[src/rtl/instruction_fetch.sv]
// Instruction fetch unit: IDLE/RUN/HALT sequencer driving a PC into a combinational ROM
// and registering the fetched word, with stall, jump, halt-on-opcode and wrap flag.
module instruction_fetch #(
  parameter int         N           = 2,
  parameter logic [7:0] HALT_OPCODE = 8'hFF
) (
  input  logic         clk_i,
  input  logic         rst_i,
  input  logic         start_i,
  input  logic         stall_i,
  input  logic         jump_en_i,
  input  logic [N-1:0] jump_addr_i,
  input  logic         resume_i,
  input  logic [7:0]   rom_data_i,
  output logic [N-1:0] rom_addr_o,
  output logic [N-1:0] pc_o,
  output logic [7:0]   instr_o,
  output logic         instr_valid_o,
  output logic         halted_o,
  output logic         wrap_o
);

  typedef enum logic [1:0] {
    IDLE = 2'd0,
    RUN  = 2'd1,
    HALT = 2'd2
  } state_t;

  localparam logic [N-1:0] PC_MAX = {N{1'b1}};

  state_t       state_q, state_d;
  logic [N-1:0] pc_q, pc_d;
  logic [7:0]   instr_q, instr_d;
  logic         instr_valid_q, instr_valid_d;
  logic         halted_q, halted_d;
  logic         wrap_q, wrap_d;

  always_ff @(posedge clk_i or posedge rst_i) begin
    if (rst_i) begin
      state_q       <= IDLE;
      pc_q          <= '0;
      instr_q       <= 8'h00;
      instr_valid_q <= 1'b0;
      halted_q      <= 1'b0;
      wrap_q        <= 1'b0;
    end else begin
      state_q       <= state_d;
      pc_q          <= pc_d;
      instr_q       <= instr_d;
      instr_valid_q <= instr_valid_d;
      halted_q      <= halted_d;
      wrap_q        <= wrap_d;
    end
  end

  // Pulses (instr_valid, wrap) default low; only a RUN fetch raises them.
  always_comb begin
    state_d       = state_q;
    pc_d          = pc_q;
    instr_d       = instr_q;
    instr_valid_d = 1'b0;
    halted_d      = 1'b0;
    wrap_d        = 1'b0;
    unique case (state_q)
      IDLE: begin
        if (start_i) state_d = RUN;
      end
      RUN: begin
        if (jump_en_i) begin
          pc_d = jump_addr_i;
        end else if (!stall_i) begin
          instr_d       = rom_data_i;
          instr_valid_d = 1'b1;
          pc_d          = pc_q + 1'b1;
          wrap_d        = (pc_q == PC_MAX);
          if (rom_data_i == HALT_OPCODE) begin
            state_d  = HALT;
            halted_d = 1'b1;
          end
        end
      end
      HALT: begin
        halted_d = 1'b1;
        if (resume_i) begin
          state_d  = RUN;
          halted_d = 1'b0;
        end
      end
      default: begin
        state_d = IDLE;
      end
    endcase
  end

  assign rom_addr_o    = pc_q;
  assign pc_o          = pc_q;
  assign instr_o       = instr_q;
  assign instr_valid_o = instr_valid_q;
  assign halted_o      = halted_q;
  assign wrap_o        = wrap_q;

endmodule
[config.mk]
export PLATFORM = ihp-sg13g2
export DESIGN_NAME = instruction_fetch
export DESIGN_NICKNAME = d
export VERILOG_FILES = /design/src/rtl/instruction_fetch.sv
export SDC_FILE = /design/constraint.sdc
export NUM_CORES = 1
export LEC_CHECK = 0
export ABC_AREA = 1
export BUFFER_PORTS_ARGS = -buffer_cell sg13g2_buf_2
export CORE_AREA = 17 17 80 83
export CTS_CLUSTER_DIAMETER = 200
export DETAILED_ROUTE_END_ITERATION = 8
export DIE_AREA = 0 0 97 100
export SKIP_CTS_REPAIR_TIMING = 1
export SLEW_MARGIN = 0
export SYNTH_ARGS = -nofsm -noshare
export SYNTH_HDL_FRONTEND = slang
export SYNTH_SLANG_ARGS = --single-unit
[constraint.sdc]
create_clock -name clk_i -period 2.3 [get_ports clk_i]
set_input_delay 0.46 -clock clk_i [delete_from_list [all_inputs] [get_ports clk_i]]
set_output_delay 0.46 -clock clk_i [all_outputs]
set_load 0.01 [all_outputs]
==> metrics.md, run 1 <==
| Metric | Value |
|---|---|
| CP Launch Type | `input pin` |
| Placement Cell Area | `around 1500 sq um` |
| Synth top area cells | `dfrbpq_1, mux2_1, nand2_1, o21ai_1, inv_1` |
| Detail Placement HPWL | `1.97 mm` |
| Yosys warning count | `1` |
| # Taps | `0` |
| Fmax | `0.940 GHz` |
| Vias/cell | `a little over 5` |
| Tot Pwr | `0.850 mW` |
| Multi-input gate area | `between 400 and 500 sq um` |
| Critical Path AT | `~1100 ps` |
| Register area share after synthesis | `0.594` |
| Seq cells post-synth | `15` |
| Wire length on Metal4 | `8 microns` |
| Peak VDD IR | `2.89 mV` |
| CTS tree | `built` |
| Mapped Area | `approximately 1200 sq um` |
| Post-placement cell count | `94` |
| DR WL Metal3 | `~1.2 mm` |
| Starting Density | `0.328` |
| Final worst path period need | `1060 ps` |
| Initial DRC Count | `35` |
| Clock latency on the worst-skew pair | `190 ps` |
| Area grow syn2layout | `24.2%` |
| Pwr/cell area | `553 nW/um^2` |
| Die Wd | `between 90 and 100 microns` |
| Total number of vias | `507` |
| Largest net degree at the start of global routing | `9` |
| Mapped Cells | `65` |
| Initial antenna violation count | `0` |
| Yosys cell types | `17` |
| Register area | `735 sq um` |
| CTS Buf Count | `5` |
| Post-route clock period utilization | `0.462` |
| # fillers | `264` |
| Vias in the first global route | `585` |
| Outcome | `complete, no violations` |
| Antenna Cells | `0` |
| Full die area | `9700 sq um` |
| Core area | `3770 sq um` |
| Max-cap violation count | `0` |
| Worst Path Max Fanout | `8` |
| Antenna-violating nets left | `0` |
| Nets | `117` |
| Max Slew Vio Count | `0` |
| Setup CP Type | `input pin to register` |
| Gpl congestion | `0.493` |
| CTS clk-pin slew, worst paths | `40 ps` |
| Hold Fails Final Rpt | `0` |
| Max-fanout violation count | `0` |
| Total GRT Usage | `0.0392` |
| DRC viols | `0` |
| Mapped Nets | `81` |
| HP Class | `register to register` |
| # clock sinks | `15` |
| Final setup skew | `roughly 4 ps` |
| CP cell instances | `buf_2, nor2_2, inv_1, nor2_2, buf_1, mux2_1` |
| Least-Margin Pin Slew | `219 ps` |
| Synth cell count leaders | `dfrbpq_1, nand2_1, inv_1, mux2_1, o21ai_1` |
| Most common cell in the netlist | `dfrbpq_1` |
| Number of buffers added on ports | `30` |
| CTS Buffer Depth | `2` |
| H-tree depth | `2` |
| Ys flop type | `dfrbpq_1` |
| Design area | `1540 sq um` |
| Critical Path Max Stage Delay | `210 ps` |
| Total negative slack | `0 ps` |
| Wire length per cell | `approximately 24 microns` |
| Final non-filler cell total | `100` |
| First-pass GRT wire length | `3.71 mm` |
| Routed WL | `2.36 mm` |
| Mean post-synth cell area | `~19 sq um` |
| Leak | `142 nW` |
| Core Rows | `16` |
| Setup Viol. Count Final | `0` |
| Post-Place Worst Slack | `slightly above 1000 ps` |
| CP max stage cell | `mux2_1` |
| Share of cells above drive strength 1 | `0.400` |
| Clock Tree Root | `buf_2` |
| Remaining Overflow, GRT | `0` |
| Final WS setup | `1240 ps` |
| RSZ-0062 raised after global routing | `no` |
| Metal2 wire length | `~1.1 mm` |
| DRT Pass-1 Iters | `4` |
| Critical Path RT | `~2400 ps` |
| Yosys top cell by area | `dfrbpq_1` |
| Crit end category | `register` |
| Die height | `approximately 100 microns` |
| Cell mode on critical path | `nor2_2` |
| Max_slew headroom | `0.913` |
| Yosys top cell area share | `0.594` |
| I/O pins | `31` |
## metal layers
metal | global-route usage | vias up | part of all wire
Metal2 | 0.0884 | 211 | 0.48
Metal4 | 0 | 0 | 0.0034
Metal5 | 0 | - | 0
Metal1 | - | 292 | -
Metal3 | 0.0706 | 4 | 0.52
## report_power, final
group | internal (mW) | switching (mW) | total [mW]
sequential | 0.487 | 0.0404 | 0.527
clock | 0.0441 | 0.0576 | 0.102
combinational | 0.118 | 0.102 | 0.221
total | 0.650 | 0.200 | 0.850
## sequential cells by signal (all words and copies together) (netlist names)
name,cells
instr_o,8
pc_o,2
state_q,2
halted_o,1
instr_valid_o,1
wrap_o,1
## critical path: cells and delay by family
| kind | cells | cell delay [ps] |
|---|---|---|
| muxes | 1 | 210 |
| buffers and inverters | 3 | 340 |
| and+or+nand+nor | 2 | 130 |
## path summary, 6_finish.rpt
check	cells past startpoint	start	slack [ps]	endpoint
hold reg to reg	1	instr_o[7]	320	instr_o[7]
min in group asynchronous	2	rst_i	640	instr_o[1]
setup / recovery	6	jump_en_i	1240	instr_o[5]
setup reg to reg	4	state_q[0]	1350	instr_o[5]
hold / removal	1	instr_o[7]	320	instr_o[7]
max in group asynchronous	3	rst_i	1370	instr_o[4]
## through the flow
step | util | hold WS (ps)
after detailed placement | 0.394 | 314
after CTS | 0.407 | 328
after global routing | 0.407 | 339
after floorplan | - | 302
final | 0.407 | 324
after global placement | 0.394 | 311
## area by class of cell
| cell class | instances | share of cell area |
|---|---|---|
| sequential | 15 | 0.478 |
| multi-input combinational | 38 | 0.267 |
| timing repair buffer | 32 | 0.187 |
| inverter | 9 | 0.0354 |
| clock buffer | 5 | 0.0295 |
| clock inverter | 1 | 0.00354 |
## cell usage in the layout, fill, tap and decap left out
cell type / instances
buf_2: 35
dfrbpq_1: 15
inv_1: 9
nand2_1: 9
mux2_1: 8
o21ai_1: 5
nor2_1: 4
nand3_1: 3
nor2_2: 2
a21oi_1: 2
buf_1: 2
inv_4: 1
nand2_2: 1
a21oi_2: 1
nand2b_1: 1
nand3b_1: 1
nor4_1: 1
## logic make-up (layout without fill, tap and decap cells)
logic type	Yosys count	count (layout)	synth area share
and+or+nand+nor	22	22	0.151
DFF	15	15	0.594
buffers and inverters	12	47	0.0748
AOI/OAI and AO/OA	8	8	0.0630
muxes	8	8	0.117
(Power assumes the default switching activity.)
==> run 2: changes to the inputs <==
Clock period 2.3 ns to 1.1 ns, I/O delays scaled along.
==> metrics.md, run 2 (same netlist as run 1, synthesis figures left out) <==
| Metric | Value |
|---|---|
| Outcome | `complete, no violations` |
| Routed WL | `2.31 mm (-2.1%)` |
| Worst Path Max Fanout | `8 (unchanged)` |
| CTS clk-pin slew, worst paths | `50 ps (about the same)` |
| Crit end category | `register` |
| Antenna-violating nets left | `0 (unchanged)` |
| DRT Pass-1 Iters | `2 (-2)` |
| Area grow syn2layout | `25.7%` |
| # clock sinks | `15 (unchanged)` |
| Fmax | `1.16 GHz` |
| Core Rows | `16 (unchanged)` |
| Nets | `117 (unchanged)` |
| Max-cap violation count | `0 (unchanged)` |
| Buf/Inv on CP | `1 (-2)` |
| Starting Density | `0.328 (unchanged)` |
| Critical Path AT | `920 ps (-210 ps)` |
| First-pass GRT wire length | `3.80 mm (+2.5%)` |
| Wire length per cell | `23.1 microns (-2.1%)` |
| I/O pins | `31 (unchanged)` |
| CP Launch Type | `register` |
| Vias in the first global route | `580 (-0.85%)` |
| CTS Buffer Depth | `2 (unchanged)` |
| Initial DRC Count | `19 (-46%)` |
| Register area | `735 sq um (unchanged)` |
| CTS Buf Count | `5 (unchanged)` |
| Multi-input gate area | `410 sq um (unchanged)` |
| Setup CP Type | `register to register` |
| Die Wd | `97 microns (unchanged)` |
| CP max stage cell | `dfrbpq_1` |
| Pwr/cell area | `1140 nW/um^2 (+110%)` |
| Leak | `143 nW (+1.3%)` |
| CP cell instances | `nand2_2, nor2_2, buf_2, mux2_1` |
| Critical Path Max Stage Delay | `220 ps (about the same)` |
| Die height | `100 microns (unchanged)` |
| Clock Tree Root | `buf_2` |
| Setup Viol. Count Final | `0 (unchanged)` |
| Total GRT Usage | `0.0391 (-0.000111)` |
| Remaining Overflow, GRT | `0 (unchanged)` |
| Total number of vias | `509 (+0.39%)` |
| H-tree depth | `2 (unchanged)` |
| # fillers | `252 (-4.5%)` |
| DRC viols | `0 (unchanged)` |
| Post-route clock period utilization | `0.784` |
| Final setup skew | `1.99 ps (-1.89 ps)` |
| Final Util | `0.412 (+0.00481)` |
| # Taps | `0 (unchanged)` |
| Largest net degree at the start of global routing | `9 (unchanged)` |
| Most common cell after layout, fill and taps aside | `buf_2` |
| Core area | `3770 sq um (unchanged)` |
| Antenna Cells | `0 (unchanged)` |
| Peak VDD IR | `7.31 mV (+150%)` |
| Number of buffers added on ports | `30 (unchanged)` |
| Top delay family on crit path | `flip-flops` |
| Most frequent cells in the layout | `buf_2, dfrbpq_1, inv_1, nand2_1, mux2_1` |
| Max-fanout violation count | `0 (unchanged)` |
| Detail Placement HPWL | `1.97 mm (about the same)` |
| Least-Margin Pin Slew | `229 ps (+10.3 ps)` |
| Max_slew headroom | `0.909 (-0.00410)` |
| Max reg flops | `8 (unchanged)` |
| Gpl congestion | `0.493 (unchanged)` |
| CTS tree | `built` |
| HP Class | `input pin to register` |
| Clock latency on the worst-skew pair | `170 ps (-20 ps)` |
| Hold Fails Final Rpt | `0 (unchanged)` |
| Final worst path period need | `between 800 and 900 ps` |
| Total negative slack | `0 ps (unchanged)` |
| Critical Path RT | `1160 ps (-1210 ps)` |
| Initial antenna violation count | `0 (unchanged)` |
| Max Slew Vio Count | `0 (unchanged)` |
| RSZ-0062 raised after global routing | `no` |
| Vias/cell | `5.09 (+0.39%)` |
| Share of cells above drive strength 1 | `0.420 (+0.0200)` |
| Full die area | `9700 sq um (unchanged)` |
run 2: cell count changes in the layout (fill, tap and decap cells not counted):
cell / previous run / this run
buf_1: 2 / 0
buf_2: 35 / 36
buf_8: 0 / 1
run 2: worst paths after layout:
path	depth (start not counted)	from	end	slack [ps]
min reg2reg	1	instr_o[3]	instr_o[3]	320
min in group asynchronous	2	rst_i	instr_o[5]	440
max in group asynchronous	3	rst_i	instr_valid_o	540
min	2	rom_data_i[5]	instr_o[5]	240
max	4	state_q[0]	instr_o[7]	240
max reg2reg	4	state_q[0]	instr_o[7]	240
run 2: worst register-to-register path: cells and delay by family (launching register included):
| kind | cells | stage delay [ps] |
|---|---|---|
| muxes | 1 | 180 |
| buffers and inverters | 1 | 150 |
| DFF | 1 | 220 |
| and+or+nand+nor | 2 | 200 |
run 2: power by group:
group | total (mW) | internal (mW) | switching [mW]
clock network | 0.204 | 0.0922 | 0.111
registers | 1.10 | 1.02 | 0.0823
logic | 0.466 | 0.252 | 0.214
total | 1.77 | 1.36 | 0.408
run 2: cell type report:
class,instances,share of cell area
Sequential cell,15,0.473
Multi-Input combinational cell,38,0.264
Clock inverter,1,0.00350
Inverter,9,0.0350
Timing Repair Buffer,32,0.196
Clock buffer,5,0.0292
run 2: routing by layer:
metal	global-route usage	routed length (microns)
Metal4	0	0
Metal5	0	0
Metal2	0.0916	1090
Metal3	0.0680	1220
run 2: stage by stage:
stage          std cells  hold slack (ps)  area (sq um)  setup slack [ps]  total power [mW]
6_report             100              243          1550               238              1.77
5_1_grt              100              222          1550               156              1.89
4_1_cts              100              235          1550               226              1.79
3_5_place_dp          94              309          1500               155              1.59
3_3_place_gp          94              310          1500               177              1.58
2_1_floorplan         65              302          1240               366              1.36
==> run 3: changes to the inputs <==
Clock period 1.1 ns to 0.9 ns, I/O delays scaled along.
==> metrics.md, run 3 (same netlist as run 1, synthesis figures left out) <==
| Metric | Value |
|---|---|
| Worst Path Max Fanout | `8 (unchanged)` |
| Setup CP Type | `register to register` |
| Die height | `100 microns (unchanged)` |
| Largest net degree at the start of global routing | `9 (unchanged)` |
| CTS clk-pin slew, worst paths | `50 ps (about the same)` |
| Critical Path AT | `850 ps (-70 ps)` |
| Critical Path RT | `960 ps (-200 ps)` |
| Critical Path Max Stage Delay | `220 ps (about the same)` |
| Crit end category | `register` |
| Area grow syn2layout | `27.3%` |
| Crit path from | `state_q[0]` |
| CP cell instances | `nand2_2, nor2_2, buf_8, mux2_1` |
| Critical path capture point | `instr_o[7]` |
| Outcome | `complete, no violations` |
| # clock sinks | `15 (unchanged)` |
| Nets | `120 (+2.6%)` |
| DRT Pass-1 Iters | `2 (unchanged)` |
| CP Launch Type | `register` |
| Worst R2R Start | `state_q[0]` |
| Peak VDD IR | `4.18 mV (-43%)` |
| First-pass GRT wire length | `3.84 mm (+0.95%)` |
| Register area | `735 sq um (unchanged)` |
| Flop2flop setup slack | `120 ps (-120 ps)` |
| DRC viols | `0 (unchanged)` |
| CP max stage cell | `dfrbpq_1` |
| Number of cells on the critical path | `4 (unchanged)` |
| Top delay family on crit path | `flip-flops` |
| Pwr/cell area | `1390 nW/um^2 (+22%)` |
| Multi-input gate area | `410 sq um (unchanged)` |
| HP Class | `input pin to register` |
| Total GRT Usage | `0.0399 (+0.000780)` |
| Antenna-violating nets left | `0 (unchanged)` |
| Final setup skew | `2.75 ps (+0.760 ps)` |
| Initial antenna violation count | `0 (unchanged)` |
| Vias in the first global route | `592 (+2.1%)` |
| CTS tree | `built` |
| Metal2 wire length | `1.18 mm (+8.4%)` |
| Reg-to-Reg End | `instr_o[7]` |
| Initial DRC Count | `20 (+1)` |
| CTS Buffer Depth | `2 (unchanged)` |
| Core area | `3770 sq um (unchanged)` |
| Buf/Inv on CP | `1 (unchanged)` |
| Most common cell after layout, fill and taps aside | `buf_2` |
| Clock Tree Root | `buf_2` |
| Detail Placement HPWL | `2.04 mm (+3.6%)` |
| Max_slew headroom | `0.918 (+0.00890)` |
| # Taps | `0 (unchanged)` |
| Leak | `143 nW (-0.33%)` |
| Least-Margin Pin Slew | `207 ps (-22.3 ps)` |
| Design area | `1570 sq um (+1.3%)` |
| Final Util | `0.417 (+0.00529)` |
| Share of cells above drive strength 1 | `0.398 (-0.0219)` |
| Most frequent cells in the layout | `buf_2, dfrbpq_1, inv_1, nand2_1, mux2_1` |
| Hold Fails Final Rpt | `0 (unchanged)` |
| Max-cap violation count | `0 (unchanged)` |
| Worst R2R Path Depth | `4 (unchanged)` |
| Total negative slack | `0 ps (unchanged)` |
| Core Rows | `16 (unchanged)` |
| I/O pins | `31 (unchanged)` |
| Fmax | `1.27 GHz (+9.8%)` |
| Clock latency on the worst-skew pair | `180 ps (about the same)` |
| Placement Cell Area | `1520 sq um (+1.3%)` |
| Max reg flops | `8 (unchanged)` |
| Routed WL | `2.40 mm (+4.2%)` |
| Hold WS | `194 ps (-49.4 ps)` |
| Max Slew Vio Count | `0 (unchanged)` |
| Final worst path period need | `785 ps (-77.1 ps)` |
| Die Wd | `97 microns (unchanged)` |
| Remaining Overflow, GRT | `0 (unchanged)` |
| Starting Density | `0.328 (unchanged)` |
| H-tree depth | `2 (unchanged)` |
| Setup Viol. Count Final | `0 (unchanged)` |
| Post-route clock period utilization | `0.872 (+0.0885)` |
| Wire length per cell | `23.3 microns (+1.2%)` |
| Wire length on Metal4 | `2 microns (+2 microns)` |
| Max-fanout violation count | `0 (unchanged)` |
| RSZ-0062 raised after global routing | `no` |
| Full die area | `9700 sq um (unchanged)` |
| Vias/cell | `5.01 (-1.6%)` |
| DR WL Metal3 | `1.22 mm (+0.33%)` |
| # fillers | `247 (-2.0%)` |
| Gpl congestion | `0.506 (+2.8%)` |
| Total number of vias | `516 (+1.4%)` |
| Antenna Cells | `0 (unchanged)` |
| Number of buffers added on ports | `30 (unchanged)` |
| CTS Buf Count | `5 (unchanged)` |
==> run 3: cell count changes in the layout (fill, tap and decap cells not counted) <==
| cell | before | now |
|---|---|---|
| buf_2 | 36 | 35 |
| buf_1 | 0 | 4 |
==> run 3: per-stage QoR <==
stage	worst slack (ps)	power (mW)	instances
floorplan	171	1.67	65
global placement	79.9	1.95	97
detailed placement	54.8	1.97	97
CTS	103	2.22	103
global route	54.5	2.31	103
finish	115	2.20	103
==> run 3: layer usage <==
| layer | share of wire | GRT usage |
|---|---|---|
| Metal5 | 0 | 0 |
| Metal4 | 0.00083 | 0 |
| Metal3 | 0.51 | 0.0680 |
| Metal2 | 0.49 | 0.0954 |
==> run 3: how the worst min path moves through the flow <==
stage | startpoint | end | slack [ps] | depth (start not counted)
after global placement | instr_o[3] | instr_o[3] | 310 | 1
after floorplan | state_q[0] | state_q[0] | 300 | 2
after global routing | rom_data_i[4] | instr_o[4] | 180 | 2
after detailed placement | instr_o[4] | instr_o[4] | 310 | 1
after CTS | rom_data_i[4] | instr_o[4] | 190 | 2
final | rom_data_i[4] | instr_o[4] | 190 | 2
==> run 3: worst register-to-register path: cells and delay by family, from the launching register on <==
family	cells	stage delay, ps
flops	1	220
simple gates	2	190
mux	1	150
buf+inv	1	100
==> run 3: layout make-up <==
cell class / count / area share
Sequential cell: 15 / 0.467
Multi-Input combinational cell: 38 / 0.260
Timing Repair Buffer: 35 / 0.206
Inverter: 9 / 0.0346
Clock buffer: 5 / 0.0288
Clock inverter: 1 / 0.00346
==> run 3: power breakdown <==
part           switching, mW  internal, mW  total (mW)
Sequential             0.106          1.24        1.35
Clock                  0.144         0.113       0.257
Combinational          0.269         0.321       0.590
Total                  0.519          1.68        2.20
